### src/rtl/argon_seq_ctrl.sv
// Single-issue control sequencer for the Argon regfile + ALU datapath.
// Optional build macro ARGON_SEQ_OVERLAP_EN: accept the next instruction during S_WB.
module argon_seq_ctrl #(
  parameter int DATA_WIDTH = 16,
  parameter int SEL_WIDTH  = 4,
  parameter int CNT_WIDTH  = 16
) (
  input  logic                  i_clk,
  input  logic                  i_reset_n,
  input  logic                  i_halt,
  input  logic                  i_instr_valid,
  output logic                  o_instr_ready,
  input  logic [17:0]           i_instr,
  input  logic [DATA_WIDTH-1:0] i_imm,
  output logic [SEL_WIDTH-1:0]  o_selectA,
  output logic [SEL_WIDTH-1:0]  o_selectB,
  output logic [SEL_WIDTH-1:0]  o_selectW,
  output logic                  o_write_en,
  output logic                  o_write_to_regfile,
  output logic                  o_use_immediate,
  output logic [DATA_WIDTH-1:0] o_portW,
  output logic [3:0]            o_alu_op,
  input  logic                  i_flag_zero,
  input  logic                  i_flag_sign,
  input  logic                  i_flag_overflow,
  input  logic                  i_flag_carry,
  output logic                  o_flag_zero,
  output logic                  o_flag_sign,
  output logic                  o_flag_overflow,
  output logic                  o_flag_carry,
  output logic                  o_busy,
  output logic [CNT_WIDTH-1:0]  o_retired
);

`ifdef ARGON_SEQ_OVERLAP_EN
  localparam bit OVERLAP = 1'b1;
`else
  localparam bit OVERLAP = 1'b0;
`endif

  localparam logic [1:0] K_RI  = 2'b01;
  localparam logic [1:0] K_LDI = 2'b10;
  localparam logic [1:0] K_CMP = 2'b11;

  typedef enum logic [1:0] {S_IDLE = 2'd0, S_EXEC = 2'd1, S_WB = 2'd2} state_t;

  state_t                state_q, state_d;
  logic [1:0]            kind_q, kind_d;
  logic [3:0]            op_q, op_d;
  logic [SEL_WIDTH-1:0]  rd_q, rd_d, ra_q, ra_d, rb_q, rb_d;
  logic [DATA_WIDTH-1:0] imm_q, imm_d;
  logic [3:0]            flags_q, flags_d;
  logic [CNT_WIDTH-1:0]  retired_q, retired_d;
  logic                  ready, accept, retire;
  state_t                accept_state;

  always_ff @(posedge i_clk or negedge i_reset_n) begin
    if (!i_reset_n) begin
      state_q   <= S_IDLE;
      kind_q    <= '0;
      op_q      <= '0;
      rd_q      <= '0;
      ra_q      <= '0;
      rb_q      <= '0;
      imm_q     <= '0;
      flags_q   <= '0;
      retired_q <= '0;
    end else begin
      state_q   <= state_d;
      kind_q    <= kind_d;
      op_q      <= op_d;
      rd_q      <= rd_d;
      ra_q      <= ra_d;
      rb_q      <= rb_d;
      imm_q     <= imm_d;
      flags_q   <= flags_d;
      retired_q <= retired_d;
    end
  end

  always_comb begin
    state_d   = state_q;
    kind_d    = kind_q;
    op_d      = op_q;
    rd_d      = rd_q;
    ra_d      = ra_q;
    rb_d      = rb_q;
    imm_d     = imm_q;
    flags_d   = flags_q;
    retired_d = retired_q;
    retire    = 1'b0;

    ready  = (state_q == S_IDLE) || (OVERLAP && (state_q == S_WB) && !i_halt);
    accept = ready && i_instr_valid && !i_halt;
    // LDI skips the ALU entirely and writes on the very next cycle
    accept_state = (i_instr[17:16] == K_LDI) ? S_WB : S_EXEC;

    case (state_q)
      S_IDLE: begin
        if (accept) state_d = accept_state;
      end
      S_EXEC: begin
        if (!i_halt) begin
          flags_d = {i_flag_zero, i_flag_sign, i_flag_overflow, i_flag_carry};
          if (kind_q == K_CMP) begin
            retire  = 1'b1;
            state_d = S_IDLE;
          end else begin
            state_d = S_WB;
          end
        end
      end
      S_WB: begin
        if (!i_halt) begin
          retire  = 1'b1;
          state_d = accept ? accept_state : S_IDLE;
        end
      end
      default: state_d = S_IDLE;
    endcase

    if (accept) begin
      kind_d = i_instr[17:16];
      op_d   = i_instr[15:12];
      rd_d   = SEL_WIDTH'(i_instr[11:8]);
      ra_d   = SEL_WIDTH'(i_instr[7:4]);
      rb_d   = SEL_WIDTH'(i_instr[3:0]);
      imm_d  = i_imm;
    end

    if (retire) retired_d = retired_q + {{(CNT_WIDTH-1){1'b0}}, 1'b1};
  end

  // Outputs decode only flops; halt is the one live gate, on the write strobe/ready
  assign o_instr_ready      = ready;
  assign o_busy             = (state_q != S_IDLE);
  assign o_selectA          = o_busy ? ra_q : '0;
  assign o_selectB          = o_busy ? rb_q : '0;
  assign o_alu_op           = o_busy ? op_q : 4'd0;
  assign o_use_immediate    = o_busy && (kind_q == K_RI);
  assign o_selectW          = (state_q == S_WB) ? rd_q : '0;
  assign o_write_en         = (state_q == S_WB) && !i_halt;
  assign o_write_to_regfile = (state_q == S_WB) && (kind_q == K_LDI);
  assign o_portW            = imm_q;
  assign o_flag_zero        = flags_q[3];
  assign o_flag_sign        = flags_q[2];
  assign o_flag_overflow    = flags_q[1];
  assign o_flag_carry       = flags_q[0];
  assign o_retired          = retired_q;

endmodule

### config.mk
export PLATFORM = ihp-sg13g2
export DESIGN_NAME = argon_seq_ctrl
export DESIGN_NICKNAME = d
export VERILOG_FILES = /design/src/rtl/argon_seq_ctrl.sv
export SDC_FILE = /design/constraint.sdc
export NUM_CORES = 1
export LEC_CHECK = 0
export BUFFER_PORTS_ARGS = -buffer_cell sg13g2_buf_2
export CAP_MARGIN = 20
export CORE_MARGIN = 20
export CORE_UTILIZATION = 50
export CTS_CLUSTER_DIAMETER = 100
export DETAILED_ROUTE_END_ITERATION = 10
export GPL_TIMING_DRIVEN = 0
export HOLD_SLACK_MARGIN = 0.03
export PLACE_DENSITY_LB_ADDON = 0.25
export SLEW_MARGIN = 10
export SYNTH_ARGS = -nofsm -noshare
export SYNTH_HDL_FRONTEND = slang
export SYNTH_SLANG_ARGS = --single-unit
### constraint.sdc
create_clock -name i_clk -period 1.29 [get_ports i_clk]
set_clock_uncertainty 0.2 [all_clocks]
set_input_delay 0.129 -clock i_clk [delete_from_list [all_inputs] [get_ports i_clk]]
set_output_delay 0.129 -clock i_clk [all_outputs]
set_load 0.02 [all_outputs]
### ihp-sg13g2_excerpts/config.mk
# From ihp-sg13g2/config.mk (excerpt)
# The design's config.mk overrides what is set with ?=.
export DONT_USE_CELLS += \
sg13g2_lgcp_1 \
sg13g2_sighold \
sg13g2_slgcp_1 \
sg13g2_dfrbp_2
export IO_PLACER_V ?= Metal2
export IO_PLACER_H ?= Metal3
export MIN_ROUTING_LAYER    ?= Metal2
export MAX_ROUTING_LAYER    ?= Metal5
### ihp-sg13g2_excerpts/tech.lef
# From ihp-sg13g2/lef/sg13g2_tech.lef (excerpt)
LAYER Metal1
  TYPE ROUTING ;
  DIRECTION HORIZONTAL ;
  PITCH 0.42 ;
  WIDTH 0.16 ;
END Metal1
LAYER Metal2
  TYPE ROUTING ;
  DIRECTION VERTICAL ;
  PITCH 0.48 ;
  WIDTH 0.20 ;
END Metal2
LAYER Metal3
  TYPE ROUTING ;
  DIRECTION HORIZONTAL ;
  PITCH 0.42 ;
  WIDTH 0.20 ;
END Metal3
LAYER Metal4
  TYPE ROUTING ;
  DIRECTION VERTICAL ;
  PITCH 0.48 ;
  WIDTH 0.20 ;
END Metal4
LAYER Metal5
  TYPE ROUTING ;
  DIRECTION HORIZONTAL ;
  PITCH 0.42 ;
  WIDTH 0.20 ;
END Metal5
# From ihp-sg13g2/lef/sg13g2_stdcell.lef (excerpt)
SITE CoreSite
  CLASS CORE ;
  SIZE 0.48 BY 3.78 ;
END CoreSite
### ihp-sg13g2_excerpts/setRC.tcl
# From ihp-sg13g2/setRC.tcl (excerpt)
# kohm/um and pF/um, for estimates until the routed wires are extracted.
set_layer_rc -layer Metal2 -resistance 2.53519E-03 -capacitance 1.69121E-04
set_layer_rc -layer Metal3 -resistance 1.54329E-03 -capacitance 1.82832E-04
set_layer_rc -layer Metal4 -resistance 6.31424E-04 -capacitance 1.66454E-04
set_layer_rc -layer Metal5 -resistance 6.84051E-04 -capacitance 8.57431E-05
set_wire_rc -signal -resistance 2.07259E-03 -capacitance 1.73072E-04
set_wire_rc -clock -resistance 2.48603E-03 -capacitance 1.44812E-04
### ihp-sg13g2_excerpts/cells.lib
/* An excerpt, not the whole library; the values are those that the flow read. Cells: for some kinds
   of gate, the type with the most instances after synthesis of the first run. It also covers part
   of the worst setup path after synthesis of the first run. Delay tables are given for some arcs of
   that path, cut to the rows and columns near its slews and loads. Where several tables fit an
   arc's edges, the slowest sets its delay; tables that set no delay on this path are left out.
   Everything else is left out. */
/* ihp-sg13g2/lib/sg13g2_stdcell_typ_1p20V_25C.lib */
library (sg13g2_stdcell_typ_1p20V_25C) {
  delay_model : table_lookup;
  capacitive_load_unit (1,pf);
  leakage_power_unit : "1pW";
  time_unit : "1ns";
  voltage_unit : "1V";
  input_threshold_pct_fall : 50;
  input_threshold_pct_rise : 50;
  nom_temperature : 25;
  nom_voltage : 1.2;
  output_threshold_pct_fall : 50;
  output_threshold_pct_rise : 50;
  slew_lower_threshold_pct_fall : 20;
  slew_lower_threshold_pct_rise : 20;
  slew_upper_threshold_pct_fall : 80;
  slew_upper_threshold_pct_rise : 80;
  operating_conditions (sg13g2_stdcell_typ_1p20V_25C) {
    process : 1;
    temperature : 25;
    voltage : 1.2;
  }
  lu_table_template (TIMING_DELAY_7x7ds1) {
    variable_1 : input_net_transition;
    variable_2 : total_output_net_capacitance;
  }
  cell (sg13g2_dfrbpq_1) {
    area : 48.9888;
    cell_leakage_power : 510.516;
    pin (Q) {
      direction : "output";
      function : "IQ";
      timing () {
        related_pin : "CLK";
        timing_sense : non_unate;
        timing_type : rising_edge;
        cell_rise (TIMING_DELAY_7x7ds1) {
          index_1 ("0.0186, 0.0966");
          index_2 ("0.0234, 0.039");
          values ( \
            "0.221556, 0.264872", \
            "0.259702, 0.303134" \
          );
        }
      }
    }
    pin (CLK) {
      direction : "input";
      capacitance : 0.00276968;
    }
    pin (D) {
      direction : "input";
      capacitance : 0.00141962;
    }
    pin (RESET_B) {
      direction : "input";
      capacitance : 0.00508666;
    }
    ff (IQ,IQN) {
      clear : "RESET_B'";
      clocked_on : "CLK";
      next_state : "D";
    }
  }
  cell (sg13g2_mux2_1) {
    area : 18.144;
    cell_leakage_power : 246.339;
    pin (X) {
      direction : "output";
      function : "(!S*A0)+(S*A1)";
    }
    pin (A0) {
      direction : "input";
      capacitance : 0.00278055;
    }
    pin (A1) {
      direction : "input";
      capacitance : 0.00288461;
    }
    pin (S) {
      direction : "input";
      capacitance : 0.00505031;
    }
  }
  cell (sg13g2_nand4_1) {
    area : 10.8864;
    cell_leakage_power : 91.5718;
    pin (Y) {
      direction : "output";
      function : "!(A*B*C*D)";
      timing () {
        related_pin : "C";
        timing_sense : negative_unate;
        timing_type : combinational;
        cell_fall (TIMING_DELAY_7x7ds1) {
          index_1 ("0.174, 0.3294");
          index_2 ("0.001, 0.0234, 0.039");
          values ( \
            "0.122763, 0.31317, 0.436788", \
            "0.149237, 0.359991, 0.487556" \
          );
        }
      }
      timing () {
        related_pin : "D";
        timing_sense : negative_unate;
        timing_type : combinational;
        cell_fall (TIMING_DELAY_7x7ds1) {
          index_1 ("0.0966, 0.174, 0.3294");
          index_2 ("0.001, 0.0234");
          values ( \
            "0.108794, 0.289985", \
            "0.1265, 0.313436", \
            "0.15249, 0.354015" \
          );
        }
      }
    }
    pin (A) {
      direction : "input";
      capacitance : 0.00287103;
    }
    pin (B) {
      direction : "input";
      capacitance : 0.00301034;
    }
    pin (C) {
      direction : "input";
      capacitance : 0.00302907;
    }
    pin (D) {
      direction : "input";
      capacitance : 0.00299934;
    }
  }
  cell (sg13g2_nor2b_1) {
    area : 9.072;
    cell_leakage_power : 130.258;
    pin (Y) {
      direction : "output";
      function : "!(A+!B_N)";
    }
    pin (A) {
      direction : "input";
      capacitance : 0.00292348;
    }
    pin (B_N) {
      direction : "input";
      capacitance : 0.00226593;
    }
  }
  cell (sg13g2_nor3_1) {
    area : 9.072;
    pin (Y) {
      direction : "output";
      function : "!(A+B+C)";
      timing () {
        related_pin : "C";
        timing_sense : negative_unate;
        timing_type : combinational;
        cell_rise (TIMING_DELAY_7x7ds1) {
          index_1 ("0.0186, 0.0966, 0.174");
          index_2 ("0.001, 0.0234, 0.039");
          values ( \
            "0.05497, 0.255903, 0.392517", \
            "0.079928, 0.28532, 0.42247", \
            "0.0963977, 0.315647, 0.452484" \
          );
        }
      }
    }
    pin (A) {
      direction : "input";
      capacitance : 0.00301098;
    }
    pin (B) {
      direction : "input";
      capacitance : 0.00302226;
    }
    pin (C) {
      direction : "input";
      capacitance : 0.00289876;
    }
  }
  cell (sg13g2_xnor2_1) {
    area : 14.5152;
    cell_leakage_power : 194.767;
    pin (Y) {
      direction : "output";
      function : "!(A^B)";
      timing () {
        related_pin : "B";
        timing_sense : positive_unate;
        timing_type : combinational;
        when : "A";
        cell_fall (TIMING_DELAY_7x7ds1) {
          index_1 ("0.0966, 0.174");
          index_2 ("0.001, 0.0234");
          values ( \
            "0.103958, 0.197621", \
            "0.124748, 0.219568" \
          );
        }
      }
    }
    pin (A) {
      direction : "input";
      capacitance : 0.00562179;
    }
    pin (B) {
      direction : "input";
      capacitance : 0.00508831;
    }
  }
}
## Cells and area after synthesis of the first run, for the excerpt's cell types

Instances and area:

| library cell | count | area of all instances (um^2) |
|---|---|---|
| dfrbpq_1 | 56 | 2,743.4 |
| mux2_1 | 38 | 689.5 |
| xnor2_1 | 16 | 232.2 |
| nor2b_1 | 15 | 136.1 |
| nand4_1 | 8 | 87.1 |
| nor3_1 | 3 | 27.2 |
| types not in the excerpt (19) | 51 | 477.1 |
| all cells | 187 | 4,392.6 |

## Slew, load and delay along the worst setup path after synthesis of the first run

No wires, ideal clock.

- Path type: reg-to-reg
- Launch clock arrival: 0.0000 ns

Arc by arc:

| library cell | timing arc | edges | input transition (ns) | output load (pF) | cell delay (ns) | output arrival (ns) |
|---|---|---|---|---|---|---|
| dfrbpq_1 | CLK to Q | rise to rise | 0.0000 | 0.0348 | 0.2440 | 0.2440 |
| nand4_1 | D to Y | rise to fall | 0.1487 | 0.0108 | 0.2014 | 0.4455 |
| nor3_1 | C to Y | fall to rise | 0.1682 | 0.0125 | 0.2068 | 0.6522 |
| nand4_1 | C to Y | rise to fall | 0.2065 | 0.0051 | 0.1636 | 0.8159 |
| xnor2_1 | B to Y | fall to fall | 0.1090 | 0.0014 | 0.1091 | 0.9250 |

- Arrival time: 0.9250 ns
- Required time: 0.9653 ns
- Path slack: 0.0403 ns

==> results of run 1 <==
## worst reg2reg max path: cells and delay by family, from the launching register on
kind	cells	stage delay, ns
simple gates	3	0.50
flops	1	0.21
xor+xnor	1	0.12
buf+inv	1	0.11
## layer usage
metal	wire, um	track usage, %	up-vias
Metal2	5480	19.9	932
Metal4	193	0	0
Metal3	4290	11.3	34
Metal1	-	-	1044
Metal5	0	0	-
## path summary, 6_finish.rpt
kind / startpoint / endpoint / cells after the start
min in group asynchronous: i_reset_n / ra_q[2]$_DFFE_PN0P_ / 3
hold / removal: i_halt / state_q[0]$_DFFE_PN0P_ / 3
max in group asynchronous: i_reset_n / rb_q[0]$_DFFE_PN0P_ / 4
setup / recovery: o_retired[0]$_DFFE_PN0P_ / o_retired[9]$_DFFE_PN0P_ / 5
setup reg to reg: o_retired[0]$_DFFE_PN0P_ / o_retired[9]$_DFFE_PN0P_ / 5
hold reg to reg: o_retired[15]$_DFFE_PN0P_ / o_retired[15]$_DFFE_PN0P_ / 1
## power groups by stage
stage / Sequential, W / Clock, W / Combinational [W]
finish: 0.00320 / 0.000595 / 0.00146
global route: 0.00324 / 0.000651 / 0.00155
CTS: 0.00320 / 0.000605 / 0.00134
detailed placement: 0.00322 / 0 / 0.00124
global placement: 0.00322 / 0 / 0.00119
floorplan: 0.00335 / 0 / 0.000567
## synthesized netlist by cell type (all sizes together)
| master | instances |
|---|---|
| nand3b | 1 |
| mux2 | 38 |
| and2 | 6 |
| buf | 8 |
| inv | 5 |
| nor3 | 4 |
| or3 | 1 |
| a21oi | 1 |
| a22oi | 1 |
| dfrbpq | 56 |
| o21ai | 2 |
| nand4 | 8 |
| nor2 | 5 |
| nand2b | 2 |
| nand3 | 7 |
| nand2 | 7 |
| nor2b | 15 |
| nor4 | 1 |
| and4 | 1 |
| xnor2 | 16 |
| and3 | 2 |
## logic make-up (layout without fill, tap and decap cells)
kind of cell	count (synthesis)	count (layout)	share of synthesized area (%)
flip-flops	56	56	62.5
AO/OA/AOI/OAI	4	4	0.867
AND/OR/NAND/NOR	60	60	13.0
multiplexers	38	38	15.7
XOR/XNOR	16	16	5.29
buffers and inverters	13	192	2.73
## metrics by stage
stage	cell area, um^2	TNS, ns	instances
6_report	6380	0	366
5_1_grt	6380	-0.231	366
4_1_cts	6220	0	351
3_5_place_dp	5380	-4.53	299
3_3_place_gp	5270	-0.0759	284
2_1_floorplan	4390	0	187
## state kept, by name (all words and copies together), names as in the netlist
register and count:
flags_q 4, kind_q 2, o_portW 16, o_retired 16
op_q 4, ra_q 4, rb_q 4, rd_q 4
state_q 2
## layout make-up
cell class                 count  area (um^2)  share of cell area (%)
sequential                    56         2750                    43.2
inverter                       5         27.2                   0.427
buffer                         8         99.8                    1.56
timing repair buffer         170         1820                    28.5
clock buffer                   9          131                    2.05
multi-input combinational    118         1550                    24.3
## repair_timing
| item | CTS | global route |
|---|---|---|
| resized for setup | 11 | 12 |
| hold endpoints to repair | 44 | 6 |
| endpoints found under the setup margin | 48 | 53 |
| pin swaps | 2 | 8 |
| setup buffers | 5 | 15 |
==> summary.txt, run 1 <==
Setup path
  – Critical path endpoint category: flop
  – Cell at the slowest stage of the critical path: sg13g2_dfrbpq_2
  – Most frequent cell on the critical path: sg13g2_nand4_1
  – Data arrival at the endpoint of the critical path: 1.18 ns
  – Slack of the worst reg-to-reg path: 0.02 ns
  – Startpoint type of the worst setup path: flop
  – Biggest cell delay along the critical path: 0.21 ns
  – Worst path cell trace: nand4_1 -> nor3_2 -> buf_8 -> nand4_1 -> xnor2_1
  – Crit path max fanout: 7
  – Crit path max-delay family: simple AND/OR/NAND/NOR gates
  – Data required time of the worst path: 1.20 ns
  – Critical path type: flop to flop
  – Buf/Inv on CP: 1

Logic synthesis
  – Post-Syn Area: 4390 um^2
  – Syn Nets: 229
  – Cell count after synthesis: 187
  – Sequential element share of the synthesized area: 62.5%
  – Area fraction of the dominant cell type after synthesis: 62.5%
  – Average cell area after synthesis: 23.5 um^2
  – Top area cells in the synthesized netlist: sg13g2_dfrbpq_1 (62%), sg13g2_mux2_1 (16%), sg13g2_xnor2_1 (5.3%)
  – Number of synthesis warnings: 1
  – Yosys reg bits: 56
  – Library cells used by synthesis: 25
  – Cell taking the most area after synthesis: sg13g2_dfrbpq_1

Drt
  – Per-cell via count in the routed design: 5.49
  – DR vias: 2010
  – Initial DRC Count: 87
  – DRC violation count after routing: 0
  – Number of detailed-route iterations in the first pass: 4
  – Number of antenna-violating nets in the routed design: 0
  – Overall routed net length: 9.96 mm
  – Routed wire per std cell: 27.2 um

Timing
  – Headroom to the max-slew limit: 90.4%
  – Min Clock Period, post-route: 1.27 ns
  – Worst slew pin tran: 0.241 ns
  – Max Clock Freq: 789 MHz
  – Post-Route Hold Slack: -0.0830 ns
  – Post-route worst setup slack: 0.0219 ns
  – Count of endpoints failing hold in the final timing report: 5
  – Setup violations, final: 0
  – Setup repair after global routing missed its margin: true
  – Final Cycle Share: 98.3%
  – Pins over their slew limit: 0
  – Pins over their fanout limit: 0

Power
  – Switching share of power: 23.1%
  – Portion of total power attributed to sequential cells: 60.9%
  – Leakage: 184 nW
  – Power dissipated by switching net loads: 0.00121 W
  – Power consumption: 0.00525 W
  – Internal power consumption: 0.00404 W
  – Max IR drop VDD: 0.00973 V
  – Ratio of total power to cell area: 824 nW/um^2
  – Combinational power share: 27.8%
  – Portion of total power attributed to the clock network: 11.3%

Clock tree
  – Clock latency on the worst-skew pair: 0.23 ns
  – Reg clk slew, reported paths: 0.05 ns
  – Number of CTS-inserted buffers: 9
  – Number of buffers inserted by hold repair at cts: 38
  – Root Driver: sg13g2_buf_4
  – Clk sinks: 56
  – CTS tree: built
  – Max clock buf depth: 2
  – Max H-tree Level: 3

Floorplan
  – Horizontal die dimension: 134 um
  – Initial Utilization: 52.0%
  – Number of placement rows: 24
  – Placeable core region: 8450 um^2
  – Die span in y: 134 um
  – Num tapcells: 0
  – Full die area: 17900 um^2
  – Count of pins on the block boundary: 99

Finish
  – Inserted Diodes: 0
  – Share of the core filled with cells in the final layout: 75.5%
  – Net count reported at finish: 410
  – Proportion of layout cells with a drive suffix above 1: 36.1%
  – Leading cell type in the layout, fill and taps excluded: sg13g2_buf_2
  – Number of inserted filler cells in the final layout: 348
  – Area growth syn-to-layout: 45.2%
  – Most used cells in the layout excluding fill and tap cells: sg13g2_buf_2 (101), sg13g2_dfrbpq_1 (50), sg13g2_mux2_1 (38), sg13g2_dlygate4sd3_1 (38), sg13g2_buf_1 (28)

Global routing
  – Wire length of the first global-routing pass: 14.5 mm
  – Largest net degree at the start of global routing: 9
  – Sum of overflow across all layers after global routing: 0
  – Total routing resource utilization after global routing: 7.53%
  – Antenna violations before repair: 0
  – Via count of the first global-routing pass: 2099

Status
  – Violated checks: negative hold slack
  – Outcome: complete, but fails checks

Hold path
  – Worst hold path type: primary input to flop

Place
  – Post-Place Worst Slack: -0.181 ns
  – Final GP Congestion: 0.563
  – Dpl hpwl: 7.03 mm
  – Buffers on Ports: 97

Flow run
  – Count of maximum capacitance violations: 0
No activity file was read; power rests on OpenSTA's default activity.
==> inputs of run 2 (changes only) <==
Settings changed: ABC_CLOCK_PERIOD_IN_PS set to 1290, CELL_PAD_IN_SITES_DETAIL_PLACEMENT set to 2, CELL_PAD_IN_SITES_GLOBAL_PLACEMENT set to 2, CORE_UTILIZATION 50 to 34.
==> run 2 against run 1 <==
  * The flow now finishes without violations
  * Cell area is 2.4% higher
  * Global-route usage fell by 0.87 points
  * Critical path depth rose by 1
  * Hold slack better by 0.12 ns
  * Sequential share of layout area is 0.97 points lower
  * Critical endpoint unchanged
  * Largest cell class unchanged
  * Largest power group unchanged
==> summary.txt, run 2 (synthesized netlist as in run 1, its figures left out) <==
Status
  – Outcome: finished clean

Global routing
  – Wire length of the first global-routing pass: 17.3 mm (+19%)
  – Antenna violations before repair: 0 (unchanged)
  – Total routing resource utilization after global routing: 6.67% (-0.87 points)
  – Largest net degree at the start of global routing: 9 (unchanged)
  – Via count of the first global-routing pass: 2356 (+12%)
  – Sum of overflow across all layers after global routing: 0 (unchanged)

Power
  – Max IR drop VDD: 0.00998 V (+2.6%)
  – Ratio of total power to cell area: 825 nW/um^2 (+0.19%)
  – Leakage: 418 nW (+130%)
  – Power consumption: 0.00539 W (+2.6%)

Drt
  – Number of detailed-route iterations in the first pass: 4 (unchanged)
  – Routed wire per std cell: 32.1 um (+18%)
  – Number of antenna-violating nets in the routed design: 0 (unchanged)
  – Overall routed net length: 11.9 mm (+19%)
  – Per-cell via count in the routed design: 5.50 (+0.12%)
  – DR vias: 2040 (+1.5%)
  – DRC violation count after routing: 0 (unchanged)
  – Initial DRC Count: 75 (-14%)

Clock tree
  – Max clock buf depth: 2 (unchanged)
  – Root Driver: sg13g2_buf_4
  – CTS tree: built
  – Number of CTS-inserted buffers: 9 (unchanged)
  – Max H-tree Level: 3 (unchanged)
  – Reg clk slew, reported paths: 0.05 ns (about the same)
  – Clock latency on the worst-skew pair: 0.24 ns (about the same)
  – Clk sinks: 56 (unchanged)

Setup path
  – Crit path max fanout: 7 (unchanged)
  – Data required time of the worst path: 1.20 ns (about the same)
  – Critical path type: flop to flop
  – Biggest cell delay along the critical path: 0.21 ns (about the same)
  – Startpoint type of the worst setup path: flop
  – Cell at the slowest stage of the critical path: sg13g2_dfrbpq_2
  – Worst path cell trace: nand4_1 -> buf_2 -> nor3_2 -> buf_8 -> nand4_1 -> xnor2_1
  – Most frequent cell on the critical path: sg13g2_nand4_1
  – Data arrival at the endpoint of the critical path: 1.20 ns (+0.02 ns)
  – Critical path endpoint category: flop

Finish
  – Area growth syn-to-layout: 48.6%
  – Net count reported at finish: 415 (+1.2%)
  – Leading cell type in the layout, fill and taps excluded: sg13g2_buf_2
  – Inserted Diodes: 0 (unchanged)
  – Share of the core filled with cells in the final layout: 52.6% (-23 points)
  – Proportion of layout cells with a drive suffix above 1: 36.9% (+0.86 points)
  – Final non-filler cell total: 371 (+1.4%)
  – Most used cells in the layout excluding fill and tap cells: sg13g2_buf_2 (101), sg13g2_dfrbpq_1 (49), sg13g2_dlygate4sd3_1 (42)

Floorplan
  – Die span in y: 154 um (+15%)
  – Count of pins on the block boundary: 99 (unchanged)
  – Full die area: 23600 um^2 (+32%)
  – Initial Utilization: 35.4% (-17 points)
  – Placeable core region: 12400 um^2 (+47%)
  – Horizontal die dimension: 154 um (+15%)
  – Number of placement rows: 29 (+21%)
  – Num tapcells: 0 (unchanged)

Timing
  – Max Clock Freq: 777 MHz (-1.4%)
  – Pins over their slew limit: 0 (unchanged)
  – Setup violations, final: 0 (unchanged)
  – Worst slew pin tran: 0.254 ns (+0.0135 ns)
  – Post-route worst setup slack: 0.00352 ns (-0.0184 ns)
  – Min Clock Period, post-route: 1.29 ns (+0.0184 ns)
  – Total negative slack for setup checks: 0 ns (unchanged)
  – Pins over their fanout limit: 0 (unchanged)
  – Headroom to the max-slew limit: 89.9% (-0.54 points)
  – Setup repair after global routing missed its margin: true
  – Final Cycle Share: 99.7% (+1.4 points)
  – Count of endpoints failing hold in the final timing report: 0 (-5)

Place
  – Placed cell count: 299 (unchanged)
  – Final GP Congestion: 0.580 (+3.0%)
  – Dpl hpwl: 8.21 mm (+17%)
  – Post-Place Worst Slack: -0.209 ns (-0.0278 ns)
  – Buffers on Ports: 97 (unchanged)

Hold path
  – Worst hold path type: primary input to flop

Flow run
  – Count of maximum capacitance violations: 0 (unchanged)
run 2: changes by cell type in the layout (fill, tap and decap cells not counted), moves of 2 or more:
cell and change:
sg13g2_buf_8 +3, sg13g2_nor3_2 -2, sg13g2_nor3_1 +2, sg13g2_buf_1 -2, sg13g2_dlygate4sd3_1 +4, sg13g2_nor2b_2 +2
sg13g2_nor2b_1 -2
run 2: path summary, 6_finish.rpt:
path / from / endpoint / slack [ns] / cells past startpoint
setup / recovery: o_retired[1]$_DFFE_PN0P_ / o_retired[9]$_DFFE_PN0P_ / 0.004 / 6
setup reg to reg: o_retired[1]$_DFFE_PN0P_ / o_retired[9]$_DFFE_PN0P_ / 0.004 / 6
max in group asynchronous: i_reset_n / o_portW[11]$_DFFE_PN0P_ / 0.32 / 4
hold reg to reg: o_retired[15]$_DFFE_PN0P_ / o_retired[15]$_DFFE_PN0P_ / 0.08 / 1
hold / removal: i_halt / o_retired[0]$_DFFE_PN0P_ / 0.03 / 4
min in group asynchronous: i_reset_n / o_portW[9]$_DFFE_PN0P_ / 0.15 / 3
run 2: per-stage QoR:
stage	instance area (um^2)	hold WS, ns
after floorplan	4390	0.0260
after global placement	5270	0.0690
after detailed placement	5380	0.0735
after CTS	6320	0.0345
after global routing	6530	0.0393
final	6530	0.0336
run 2: critical path: cells and delay by family, from the launching register on:
kind / cells / cell delay, ns
xor+xnor: 1 / 0.13
buf+inv: 2 / 0.24
simple gates: 3 / 0.39
flops: 1 / 0.21
run 2: final cells by class:
class                   instances  area, um^2
plain buffers                   8         114
clock buffers                   9         131
fillers                       722        5890
inverters                       5        27.2
multi-input cells             118        1540
flip-flops and latches         56        2760
repair buffers                175        1960
run 2: timing repair:
| item | CTS | global route |
|---|---|---|
| setup endpoints to repair | 53 | 34 |
| hold endpoints to repair | 43 | 0 |
| hold buffers | 42 | 0 |
| setup buffers | 7 | 14 |
| pin swaps | 3 | 11 |
| gates resized for setup | 17 | 17 |
run 2: report_power, final:
part	switching (W)	internal (W)	total, W
logic	0.000720	0.000833	0.00155
clock network	0.000367	0.000258	0.000625
registers	0.000199	0.00301	0.00321
run 2: layer usage:
metal / global-route usage [%] / routed length [um] / part of all wire, % / vias up
Metal3: 10.7 / 5310 / 45 / 23
Metal4: 0.0583 / 155 / 1.3 / 0
Metal2: 16.6 / 6440 / 54 / 960
Metal5: 0 / 0 / 0 / -
Metal1: - / - / - / 1057
==> inputs of run 3 (changes only) <==
Settings changed: SETUP_SLACK_MARGIN set to 0.15.
==> run 3 against run 2 <==
  * First-iteration DRC count increased by 19%
  * Non-clock buffer count increased by 10
  * Critical endpoint is now o_use_immediate
  * Largest cell class is now non-clock buffers
  * Critical path depth is 1 lower
  * Core utilization up 6.4 points
  * Largest power group unchanged
  * Via count increased by 3.5%
==> summary.txt, run 3 (synthesized netlist as in run 1, its figures left out) <==
Status
  – Outcome: finished clean

Setup path
  – Buf/Inv on CP: 3 (+1)
  – Startpoint type of the worst setup path: flop
  – Cell at the slowest stage of the critical path: sg13g2_dfrbpq_2
  – Worst path cell trace: nor2_2 -> buf_2 -> buf_8 -> nor3_2 -> buf_2
  – Data arrival at the endpoint of the critical path: 0.91 ns (-0.29 ns)
  – Crit path max fanout: 6 (-1)
  – Stages on worst setup path: 5 (-1)
  – Biggest cell delay along the critical path: 0.22 ns (about the same)
  – Critical path endpoint category: primary output
  – Crit path max-delay family: buffers and inverters
  – FF-to-FF path depth: 7 (+1)
  – Data required time of the worst path: 0.96 ns (-0.24 ns)
  – Critical path type: flop to primary output
  – Most frequent cell on the critical path: sg13g2_buf_2

Timing
  – Pins over their slew limit: 0 (unchanged)
  – Count of endpoints failing hold in the final timing report: 0 (unchanged)
  – Pins over their fanout limit: 0 (unchanged)
  – Final Cycle Share: 96.4% (-3.4 points)
  – Headroom to the max-slew limit: 89.5% (-0.40 points)
  – Setup repair after global routing missed its margin: true
  – Max Clock Freq: 804 MHz (+3.5%)
  – Setup violations, final: 0 (unchanged)
  – Min Clock Period, post-route: 1.24 ns (-0.0434 ns)
  – Worst slew pin tran: 0.264 ns (+0.00998 ns)
  – Total negative slack for setup checks: 0 ns (unchanged)

Place
  – Placed cell area: 5400 um^2 (+0.30%)
  – Dpl hpwl: 8.24 mm (+0.42%)
  – Buffers on Ports: 97 (unchanged)
  – Final GP Congestion: 0.573 (-1.2%)
  – Placed cell count: 299 (unchanged)

Finish
  – Area of the multi-input gates: 1590 um^2 (+3.1%)
  – Inserted Diodes: 0 (unchanged)
  – Final non-filler cell total: 388 (+4.6%)
  – Total area of sequential cells: 2760 um^2 (unchanged)
  – Leading cell type in the layout, fill and taps excluded: sg13g2_buf_2
  – Net count reported at finish: 425 (+2.4%)
  – Number of inserted filler cells in the final layout: 665 (-7.9%)
  – Most used cells in the layout excluding fill and tap cells: sg13g2_buf_2 (87), sg13g2_dfrbpq_1 (49), sg13g2_dlygate4sd3_1 (42)
  – Area growth syn-to-layout: 66.7%
  – Proportion of layout cells with a drive suffix above 1: 40.5% (+3.5 points)
  – Final Instance Area: 7320 um^2 (+12%)

Global routing
  – Sum of overflow across all layers after global routing: 0 (unchanged)
  – Largest net degree at the start of global routing: 9 (unchanged)
  – Wire length of the first global-routing pass: 18.8 mm (+8.9%)
  – Antenna violations before repair: 0 (unchanged)
  – Via count of the first global-routing pass: 2375 (+0.81%)
  – Total routing resource utilization after global routing: 7.27% (+0.60 points)

Clock tree
  – Max H-tree Level: 3 (unchanged)
  – Root Driver: sg13g2_buf_4
  – Clk sinks: 56 (unchanged)
  – Max clock buf depth: 2 (unchanged)
  – Clock latency on the worst-skew pair: 0.24 ns (about the same)
  – Reg clk slew, reported paths: 0.05 ns (about the same)
  – CTS tree: built
  – Number of CTS-inserted buffers: 9 (unchanged)

Power
  – Max IR drop VDD: 0.0134 V (+34%)
  – Leakage: 393 nW (-5.9%)
  – Power consumption: 0.00587 W (+9.0%)
  – Ratio of total power to cell area: 802 nW/um^2 (-2.9%)

Drt
  – Overall routed net length: 13.3 mm (+12%)
  – Wire length on Metal3: 5.20 mm (-2.1%)
  – DRC violation count after routing: 0 (unchanged)
  – Number of antenna-violating nets in the routed design: 0 (unchanged)
  – Metal2 wire length: 8.08 mm (+25%)
  – Number of detailed-route iterations in the first pass: 4 (unchanged)
  – Initial DRC Count: 89 (+19%)
  – Routed wire per std cell: 34.4 um (+7.2%)
  – Per-cell via count in the routed design: 5.44 (-1.0%)
  – DR WL Metal4: 63 um (-59%)
  – DR vias: 2112 (+3.5%)

Floorplan
  – Horizontal die dimension: 154 um (unchanged)
  – Count of pins on the block boundary: 99 (unchanged)
  – Num tapcells: 0 (unchanged)
  – Number of placement rows: 29 (unchanged)
  – Full die area: 23600 um^2 (unchanged)
  – Initial Utilization: 35.4% (unchanged)
  – Die span in y: 154 um (unchanged)
  – Placeable core region: 12400 um^2 (unchanged)

Hold path
  – Worst hold path type: primary input to flop
  – Number of stages on the worst hold path: 4 (unchanged)

Flow run
  – Count of maximum capacitance violations: 0 (unchanged)
==> run 3: changes by cell type in the layout (fill, tap and decap cells not counted), moves of 4 or more <==
cell,previous run,this run
sg13g2_buf_8,5,23
sg13g2_buf_2,101,87
sg13g2_buf_16,1,11
sg13g2_buf_1,26,34
sg13g2_buf_4,17,12
sg13g2_nor2b_1,12,8
sg13g2_nor2b_2,3,7
==> run 3: timing repair <==
item / 4_1_cts / 5_1_grt
pin swaps: 18 / 7
setup buffers: 25 / 6
hold buffers: 41 / 1
setup endpoints to repair: 71 / 75
resized for setup: 48 / 36
endpoints found under the hold margin: 43 / 4
==> run 3: path summary, 6_finish.rpt <==
kind	startpoint	endpoint	slack, ns
max reg2reg	kind_q[0]$_DFFE_PN0P_	o_retired[7]$_DFFE_PN0P_	0.05
max in group asynchronous	i_reset_n	flags_q[0]$_DFFE_PN0P_	0.30
min in group asynchronous	i_reset_n	o_retired[7]$_DFFE_PN0P_	0.20
max	state_q[1]$_DFFE_PN0P_	o_use_immediate	0.05
min reg2reg	o_retired[15]$_DFFE_PN0P_	o_retired[15]$_DFFE_PN0P_	0.08
min	i_halt	o_retired[0]$_DFFE_PN0P_	0.04
==> run 3: tightest hold or removal path, delay by kind of cell <==
family / cells / cell delay (ns)
xor+xnor: 1 / 0.05
buf+inv: 2 / 0.18
simple gates: 1 / 0.06
==> run 3: metrics by stage <==
stage,utilization [%],setup slack (ns),hold WS [ns]
2_1_floorplan,-,0.0983,0.0260
3_3_place_gp,42.6,-0.0557,0.0716
3_5_place_dp,43.5,-0.177,0.0760
4_1_cts,55.2,0.0569,0.0271
5_1_grt,59.0,-0.0472,0.0441
6_report,59.0,0.0469,0.0350
==> run 3: power by group <==
part	internal [W]	switching, W	total (W)
combinational	0.00112	0.000827	0.00195
clock	0.000319	0.000395	0.000714
sequential	0.00301	0.000204	0.00321
==> run 3: final cells by class <==
cell class / instances / share of cell area (%)
sequential: 56 / 37.6
timing repair buffer: 185 / 34.7
multi-input combinational: 118 / 21.7
buffer: 8 / 2.95
clock buffer: 16 / 2.48
inverter: 5 / 0.545
==> run 3: routing by layer <==
metal   vias to the layer above  GRT usage (%)  share of wire (%)
Metal5                        -              0                  0
Metal4                        0              0               0.47
Metal3                       12           10.3                 39
Metal2                     1016           20.0                 61
Metal1                     1084              -                  -
